## src/rtl/keypad_scan_4x4_if.sv

```systemverilog
// Keypad-side and key-bus signals of the 4x4 scanner.
// master = scanner (drives rows and key outputs); slave = keypad/consumer side.
interface keypad_scan_4x4_if;
  logic [3:0]  col_in;
  logic [3:0]  row_out;
  logic [15:0] onehot;
  logic [3:0]  key_code;
  logic        key_valid;

  modport master (
    input  col_in,
    output row_out,
    output onehot,
    output key_code,
    output key_valid
  );

  modport slave (
    output col_in,
    input  row_out,
    input  onehot,
    input  key_code,
    input  key_valid
  );
endinterface

```

## src/rtl/keypad_scan_4x4.sv

```systemverilog
// 4x4 keypad row scanner with whole-frame debounce; outputs a onehot key, its code and a new-key pulse.
// A clean press/release shows up at the end of the DEBOUNCE_FRAMES-th frame containing it; no backpressure.
module keypad_scan_4x4 #(
  parameter int SCAN_DIV        = 50000,
  parameter int DEBOUNCE_FRAMES = 4
) (
  input  logic             clk,
  input  logic             rst_n,
  keypad_scan_4x4_if.master kp
);

  localparam int DIV_W = (SCAN_DIV > 1) ? $clog2(SCAN_DIV) : 1;
  localparam int CNT_W = $clog2(DEBOUNCE_FRAMES + 1);
  localparam logic [DIV_W-1:0] DIV_LAST = DIV_W'(SCAN_DIV - 1);
  localparam logic [CNT_W-1:0] CNT_MAX  = CNT_W'(DEBOUNCE_FRAMES);

  logic [DIV_W-1:0] r_div_cnt;
  logic [1:0]       r_row_idx;
  logic [3:0]       r_row_out;
  logic [11:0]      r_frame;
  logic [15:0]      r_prev_frame;
  logic [CNT_W-1:0] r_stable_cnt;
  logic [15:0]      r_onehot;
  logic [3:0]       r_key_code;
  logic             r_key_valid;

  logic             w_sample;
  logic             w_frame_end;
  logic [1:0]       w_row_nxt;
  logic [3:0]       w_raw;
  logic [15:0]      w_frm;
  logic [CNT_W-1:0] w_stable_nxt;
  logic             w_accept;
  logic [4:0]       w_pop;
  logic [3:0]       w_idx;
  logic [15:0]      w_new_oh;

  always_comb begin
    w_sample    = (r_div_cnt == DIV_LAST);
    w_frame_end = w_sample && (r_row_idx == 2'd3);
    w_row_nxt   = r_row_idx + 2'd1;
    w_raw       = ~kp.col_in;
    // Row 3 is never buffered: it is taken straight from the sample that closes the frame.
    w_frm       = {w_raw, r_frame};

    if (w_frm != r_prev_frame)
      w_stable_nxt = CNT_W'(1);
    else if (r_stable_cnt == CNT_MAX)
      w_stable_nxt = CNT_MAX;
    else
      w_stable_nxt = r_stable_cnt + CNT_W'(1);

    w_accept = w_frame_end && (w_stable_nxt == CNT_MAX);

    w_pop = 5'd0;
    w_idx = 4'd0;
    for (int i = 0; i < 16; i++) begin
      w_pop = w_pop + 5'(w_frm[i]);
      if (w_frm[i])
        w_idx = 4'(i);
    end
    w_new_oh = (w_pop == 5'd1) ? w_frm : 16'h0000;
  end

  always_ff @(posedge clk or negedge rst_n) begin
    if (!rst_n) begin
      r_div_cnt    <= '0;
      r_row_idx    <= 2'd0;
      r_row_out    <= 4'b1110;
      r_frame      <= 12'h000;
      r_prev_frame <= 16'h0000;
      r_stable_cnt <= '0;
      r_onehot     <= 16'h0000;
      r_key_code   <= 4'h0;
      r_key_valid  <= 1'b0;
    end else begin
      r_key_valid <= 1'b0;

      if (w_sample) begin
        r_div_cnt <= '0;
        r_row_idx <= w_row_nxt;
        r_row_out <= ~(4'b0001 << w_row_nxt);
      end else begin
        r_div_cnt <= r_div_cnt + DIV_W'(1);
      end

      if (w_sample) begin
        case (r_row_idx)
          2'd0:    r_frame[3:0]  <= w_raw;
          2'd1:    r_frame[7:4]  <= w_raw;
          2'd2:    r_frame[11:8] <= w_raw;
          default: ;
        endcase
      end

      if (w_frame_end) begin
        r_prev_frame <= w_frm;
        r_stable_cnt <= w_stable_nxt;
      end

      // Ghosted or empty snapshots clear the bus but keep the last code.
      if (w_accept && (w_new_oh != r_onehot)) begin
        r_onehot <= w_new_oh;
        if (w_new_oh != 16'h0000) begin
          r_key_valid <= 1'b1;
          r_key_code  <= w_idx;
        end
      end
    end
  end

  assign kp.row_out   = r_row_out;
  assign kp.onehot    = r_onehot;
  assign kp.key_code  = r_key_code;
  assign kp.key_valid = r_key_valid;

endmodule

```

## src/flat_wrapper.sv

```systemverilog
// flat-port wrapper written by rule: the top's interface ports become plain ports
module keypad_scan_4x4_flat 
#(
  parameter int SCAN_DIV        = 50000,
  parameter int DEBOUNCE_FRAMES = 4
)
  (clk, rst_n, kp_col_in, kp_row_out, kp_onehot, kp_key_code, kp_key_valid);
  keypad_scan_4x4_if kp_i ();
  input  logic clk;
  input  logic rst_n;
  input wire logic [$bits(kp_i.col_in)-1:0] kp_col_in;
  output wire logic [$bits(kp_i.row_out)-1:0] kp_row_out;
  output wire logic [$bits(kp_i.onehot)-1:0] kp_onehot;
  output wire logic [$bits(kp_i.key_code)-1:0] kp_key_code;
  output wire logic [$bits(kp_i.key_valid)-1:0] kp_key_valid;
  assign kp_i.col_in = kp_col_in;
  assign kp_row_out = kp_i.row_out;
  assign kp_onehot = kp_i.onehot;
  assign kp_key_code = kp_i.key_code;
  assign kp_key_valid = kp_i.key_valid;
  keypad_scan_4x4 #(.SCAN_DIV(SCAN_DIV), .DEBOUNCE_FRAMES(DEBOUNCE_FRAMES)) u_core (.clk(clk), .rst_n(rst_n), .kp(kp_i));
endmodule
```

## config.mk

```make
export PLATFORM = asap7
export DESIGN_NAME = keypad_scan_4x4_flat
export DESIGN_NICKNAME = d
export VERILOG_FILES = /design/src/rtl/keypad_scan_4x4_if.sv /design/src/rtl/keypad_scan_4x4.sv /design/src/flat_wrapper.sv
export SDC_FILE = /design/constraint.sdc
export NUM_CORES = 1
export LEC_CHECK = 0
export BUFFER_PORTS_ARGS = -buffer_cell BUFx2_ASAP7_75t_R
export CAP_MARGIN = 20
export CORE_MARGIN = 3
export CORE_UTILIZATION = 34
export CORNER = TC
export CTS_CLUSTER_DIAMETER = 40
export DETAILED_ROUTE_END_ITERATION = 16
export PLACE_DENSITY = 0.6
export SYNTH_ARGS = -nofsm -noshare
export SYNTH_HDL_FRONTEND = slang
export SYNTH_SLANG_ARGS = --single-unit
```

## constraint.sdc

```tcl
# times in ps, capacitances in fF
create_clock -name clk -period 2250 [get_ports clk]
set_input_delay 0 -clock clk [delete_from_list [all_inputs] [get_ports clk]]
set_output_delay 0 -clock clk [all_outputs]
set_load 0.5 [all_outputs]
```

# After elaboration in Yosys (flattened, before gate mapping)

Cells that the tools add are included.
Widths: inputs -> output; s select.

Word-level logic and storage cells: 71
Register bits after elaboration: 74
Memory bits (read-only): 0
Output and inout bits: 25
Memories: 0
Input port bits: 6
Latch bits: 0
RAM bits: 0

Divide/modulo/power cells: 0
Mux-type cells: 21
Equal/unequal tests: 9
Reductions and logical operators: 9
$lt $le $gt $ge: 0
Shifts and indexed selects: 1
Multipliers: 0
Bitwise operators: 2
$add $sub $neg: 18

Operators with widths:

| cell                  | count |
|---|---|
| $add 5x1->5           | 14 |
| $mux 16               | 2 |
| $mux 4                | 8 |
| $ne 16x16->1          | 2 |
| $mux 3                | 6 |
| $add 16x1->16 const B | 1 |
| $eq 16x16->1 const B  | 1 |
| $reduce_bool 16->1    | 1 |
| $not 4->4             | 2 |
| $reduce_and 2->1      | 4 |
| $eq 3x3->1 const B    | 2 |
| $eq 5x1->1 const B    | 1 |
| $eq 2x2->1 const B    | 2 |
| $mux 2                | 2 |
| $shl 1x2->4 const A   | 1 |
| $add 3x1->3 const B   | 1 |
| $logic_and 1x1->1     | 3 |
| $mux 1                | 3 |
| $add 1x1->2           | 1 |
| $add 2x1->2 const B   | 1 |
| $eq 2x1->1 const B    | 1 |
| $logic_not 2->1       | 1 |

# Depth between registers and ports, before layout

Word-level depth: 20
Depth in mapped cells: 19
Depth with buffers taken out: 15

# Worst setup path after synthesis

OpenSTA, ideal clock, no wires.

Path kind: reg-to-reg
From: register u_core.r_frame[1]
To: register u_core.r_onehot[10] (netlist: u_core.kp.onehot[10])
Clock period less this slack: 829.1 ps
Stages on the path, launching flop included: 20
Arrival: 821.2 ps
Setup time: 7.9 ps
Slack: 1420.9 ps
Buffers on the path: 4
Data required time: 2242.1 ps
Cells stage by stage: DFFASRHQNx1 -> BUFx6f -> XOR2x2 -> FAx1 -> FAx1 -> INVx1 -> FAx1 -> FAx1 -> XOR2x2 -> AND2x4 -> BUFx4f -> OA211x2 -> XNOR2x2 -> OR4x1 -> OR5x1 -> OA21x2 -> BUFx6f -> NAND2x2 -> BUFx12f -> OAI22x1

Cells in the longest elaborated chain, start to end: 19
Elaborated cells between the ends (all ways): 23
Those cells by class: add/sub (15); eq/ne (4); mux (2); reduce/logical (2)

Ends and longest elaborated chain:

| what                       | line                   | source |
|---|---|---|
| from (decl)                | keypad_scan_4x4.sv:20  | `logic [11:0] r_frame;` |
| from (signal assigned)     | keypad_scan_4x4.sv:89  | `2'd0: r_frame[3:0] <= w_raw;` |
| $add 1x1->2                | keypad_scan_4x4.sv:58  | `w_pop = w_pop + 5'(w_frm[i]);` |
| $add 5x1->5 (14 in series) | keypad_scan_4x4.sv:58  |  |
| $eq 5x1->1                 | keypad_scan_4x4.sv:62  | `w_new_oh = (w_pop == 5'd1) ? w_frm : 16'h0000;` |
| $mux 16                    | keypad_scan_4x4.sv:62  |  |
| $ne 16x16->1               | keypad_scan_4x4.sv:102 | `if (w_accept && (w_new_oh != r_onehot)) begin` |
| $logic_and 1x1->1          | keypad_scan_4x4.sv:102 |  |
| to (signal assigned)       | keypad_scan_4x4.sv:103 | `r_onehot <= w_new_oh;` |
| to (decl)                  | keypad_scan_4x4.sv:23  | `logic [15:0] r_onehot;` |

Parallel ways exist; a longest one is shown, timed or not.
A chain may end at the register's enable or synchronous reset.

# Final worst setup path

From: register u_core.r_frame[1]
To: register u_core.r_onehot[15] (netlist: u_core.kp.onehot[15])

The elaborated chain is that of the path after synthesis.

==> impl_results.md <==
* Setup Buffers After CTS at 0
* M2 wire length at 552 um
* Worst Max-Slew Pin Slew at 214.2 ps
* Clock Latency Late Sink at 65 ps
* Hold Crit Depth at 4
* Total power at 0.05460 mW
* Vias in the first global route at 3658
* P&R area growth vs syn at 13.01%
* Yosys reg bits at 74
* I/O pin total at 31
* Final ANT Viol Nets at 0
* Hold Crit Class: in2reg
* Sink Count at 74
* Die area at 384.6 um2
* WHS Endpoint: u_core.r_frame[5]$_DFFE_PN0P_
* Register Area at 28.05 um2
* Min cycle time layout at 977.2 ps
* Placed cell count at 589
* Sw Share at 33.42%
* Status: finished clean
* FMAX at 1023 MHz
* Rel. slew slack at 33.05%
* Share of post-route cells with drive strength above 1 at 34.87%
* Leak at 59.59 nW
* Final net count at 531
* Vias at 4094
* Top Layer Used: M5
* Synth unique cells at 35
* Clock Skew at 4.374 ps
* ANT cells at 0
* Slowest stage delay, CP at 106 ps
* Final core occ at 39.69%
* Power Dens Cells at 767.1 mW/mm2
* Multi-input logic area at 29.39 um2
* Final worst slack at 1273 ps
* Arr. time, crit path at 1038 ps
* Count of pins over their slew limit at 0
* Core area at 179.3 um2
* Crit path cell chain: XOR2x2 -> FAx1 -> FAx1 -> INVx1 -> FAx1 -> FAx1 -> XOR2x2 -> AND2x4 -> OA211x2 -> XNOR2x2 -> OR4x1 -> OR5x1 -> OA21x2 -> NAND2x2 -> OAI22x1 -> BUFx2
* Seq/Total Area, Yosys at 44.54%
* Final setup viols at 0
* Sw power at 0.01825 mW
* Detailed Route Iter0 Violations at 108
* Fin crit share at 43.43%
* Combinational fraction of design power at 9.2%
* Crit-path most repeated cell: FAx1
* Max-cap violation count at 0
* Root Buffer: BUFx4
* FF-to-FF setup slack at 1273 ps
* H-tree depth at 3
* Gr usage total at 4.053%
* VDD IR-drop max at 228.1 uV
* Cell Int Power at 0.03629 mW
* Synth Warn # at 1
* First-pass iteration count of the detailed router at 4
* Non-Filler Instances at 620
* Crit start category: flop
* Worst r2r src: u_core.r_frame[1]$_DFFE_PN0P_
* Dpl ws at 1308 ps
* TritonCTS buffer count at 9
* Hold Startpoint: kp_col_in[1]
* Post-Route WL at 1283 um
* RSZ-0062 raised after global routing: false
* Total congestion overflow at 0
* CP max FO at 19
* Final HPWL DP at 931.6 um
* Placed cell areas at 68.42 um2
* Design Area, Final at 71.18 um2
* Avg WL per Cell at 2.069 um
* Critical Path End Type: flop
* PortBufs at 30
* Clock Power Share at 45.8%
* Post-DR vias/cell at 6.603
* WL M3 at 605 um
* CTS Buffer Depth at 2
* Slowest-stage cell, CP: FAx1
* Syn avg cell area at 0.1510 um2
* CP required at 2310 ps
* Largest net degree at the start of global routing at 40
* First-pass GRT wire length at 2021 um
* Fin. Hold Viols at 0
* Gate Count Post-Synth at 417
* Reg2reg end: u_core.kp.onehot[15]$_DFFE_PN0P_
* Initial Util at 35.13%
* Setup TNS at 0 ps
* Floorplan row count at 49
* FILL cells at 891
* CTS tree: built
* Gp weighted congestion at 0.5582
* WS Path Type: reg2reg
* M4 routed WL at 100 um
* WHS at 3.626 ps
* Flop pwr share at 45.1%
* Syn Std Cell Area at 62.99 um2
* # DRC at 0
* Worst r2r path cells at 16
* Die span in y at 19.61 um
* Die X at 19.61 um
* CTS clk-pin slew, worst paths at 25 ps
[power groups by stage]
stage	Sequential [mW]	Combinational, mW	Clock [mW]
2_1_floorplan	0.0254	0.00368	0
3_3_place_gp	0.0254	0.00458	0
3_5_place_dp	0.0254	0.00464	0
4_1_cts	0.0246	0.00499	0.0254
5_1_grt	0.0246	0.00535	0.0266
6_report	0.0246	0.00500	0.0250
[logic make-up (layout without fill, tap and decap cells)]
logic type	count (synthesis)	in the layout	synth area share, %
other cells	1	74	0.06944
xor+xnor	44	44	11.23
buf+inv	89	121	8.727
compound gates	101	101	18.26
fa+ha+maj	8	8	2.477
simple gates	100	100	14.70
flops	74	74	44.54
[worst max-delay path, delay by kind of cell, from the launching register on]
kind / cells / cell delay, ps
XOR/XNOR: 3 / 141
buffers and inverters: 2 / 59
adder cells (fa/ha/maj): 4 / 362
AND/OR/NAND/NOR: 4 / 185
flip-flops: 1 / 93
AO/OA/AOI/OAI: 3 / 123
[layout make-up]
| cell class | instances | share of cell area, % |
|---|---|---|
| timing repair buffer | 47 | 4.834 |
| inverter | 59 | 3.667 |
| tie | 74 | 4.547 |
| multi-input combinational | 253 | 41.29 |
| tap | 98 | 4.015 |
| clock buffer | 10 | 1.577 |
| sequential | 74 | 39.41 |
| clock inverter | 5 | 0.6555 |
[synth_stat cells]
| library cell | n | area, um2 |
|---|---|---|
| DFFASRHQNx1 | 74 | 28.05 |
| INVx1 | 58 | 2.537 |
| OA21x2 | 38 | 3.878 |
| NAND2x1 | 36 | 3.149 |
| XOR2x2 | 22 | 3.528 |
| XNOR2x2 | 21 | 3.368 |
| OA211x2 | 20 | 2.333 |
| BUFx2 | 18 | 1.312 |
| OAI22x1 | 18 | 2.624 |
| AO21x1 | 12 | 1.050 |
| OR3x1 | 12 | 1.050 |
| AND3x1 | 9 | 0.7873 |
| AND4x1 | 9 | 0.9185 |
| OR4x1 | 8 | 0.8165 |
| AND2x2 | 7 | 0.6124 |
| FAx1 | 7 | 1.429 |
| NOR2x1 | 7 | 0.6124 |
| OAI21x1 | 6 | 0.6998 |
| BUFx6f | 5 | 0.7290 |
| OR2x2 | 5 | 0.4374 |
| AOI21x1 | 4 | 0.4666 |
| BUFx3 | 4 | 0.3499 |
| OR5x1 | 4 | 0.4666 |
| BUFx4f | 2 | 0.2333 |
| AND2x4 | 1 | 0.1458 |
| AND4x2 | 1 | 0.1166 |
| AO22x1 | 1 | 0.1312 |
| BUFx12f | 1 | 0.2624 |
| INVx3 | 1 | 0.07290 |
| MAJx2 | 1 | 0.1312 |
| NAND2x2 | 1 | 0.1458 |
| OA222x2 | 1 | 0.1750 |
| OA22x2 | 1 | 0.1458 |
| TIEHIx1 | 1 | 0.04374 |
| XNOR2x1 | 1 | 0.1750 |
[state kept, by name, indices dropped and copies added, names as in the netlist]
name                 count
u_core.r_frame          12
u_core.r_div_cnt        16
u_core.kp.key_code       4
u_core.r_stable_cnt      3
u_core.kp.row_out        4
u_core.kp.onehot        16
u_core.r_prev_frame     16
u_core.kp.key_valid      1
u_core.r_row_idx         2
[how the worst max path moves through the flow]
stage | startpoint | endpoint | slack, ps | cells past startpoint
floorplan | u_core.r_frame[1]$_DFFE_PN0P_ | u_core.kp.onehot[10]$_DFFE_PN0P_ | 1421 | 19
global placement | u_core.r_frame[1]$_DFFE_PN0P_ | u_core.kp.onehot[13]$_DFFE_PN0P_ | 1329 | 15
detailed placement | u_core.r_frame[1]$_DFFE_PN0P_ | u_core.kp.onehot[6]$_DFFE_PN0P_ | 1308 | 15
CTS | u_core.r_frame[1]$_DFFE_PN0P_ | u_core.kp.onehot[13]$_DFFE_PN0P_ | 1284 | 16
global route | u_core.r_frame[1]$_DFFE_PN0P_ | u_core.kp.onehot[15]$_DFFE_PN0P_ | 1242 | 15
finish | u_core.r_frame[1]$_DFFE_PN0P_ | u_core.kp.onehot[15]$_DFFE_PN0P_ | 1273 | 16
[repair_timing]
action	in CTS	in global routing
endpoints found under the setup margin	0	0
hold buffers	16	0
gates resized for setup	0	0
endpoints found under the hold margin	53	0
[placed cells by master, fill, tap and decap left out, drive strengths merged, types with 8 or more instances in the layout]
cell type / synthesis / routed
DFFASRHQN: 74 / 74
TIEHI: 1 / 74
INV: 59 / 64
BUF: 30 / 57
OA21: 38 / 38
NAND2: 37 / 37
XOR2: 22 / 22
XNOR2: 22 / 22
OA211: 20 / 20
OAI22: 18 / 18
OR3: 12 / 12
AO21: 12 / 12
AND4: 10 / 10
AND3: 9 / 9
OR4: 8 / 8
AND2: 8 / 8
[per-layer routing]
metal / vias up / track usage [%]
M7: - / 0
M6: 0 / 0
M5: 0 / 0.9164
M4: 24 / 1.187
M3: 203 / 7.638
M2: 2377 / 9.924
M1: 1490 / -
Power figures use the tool's default switching activity.
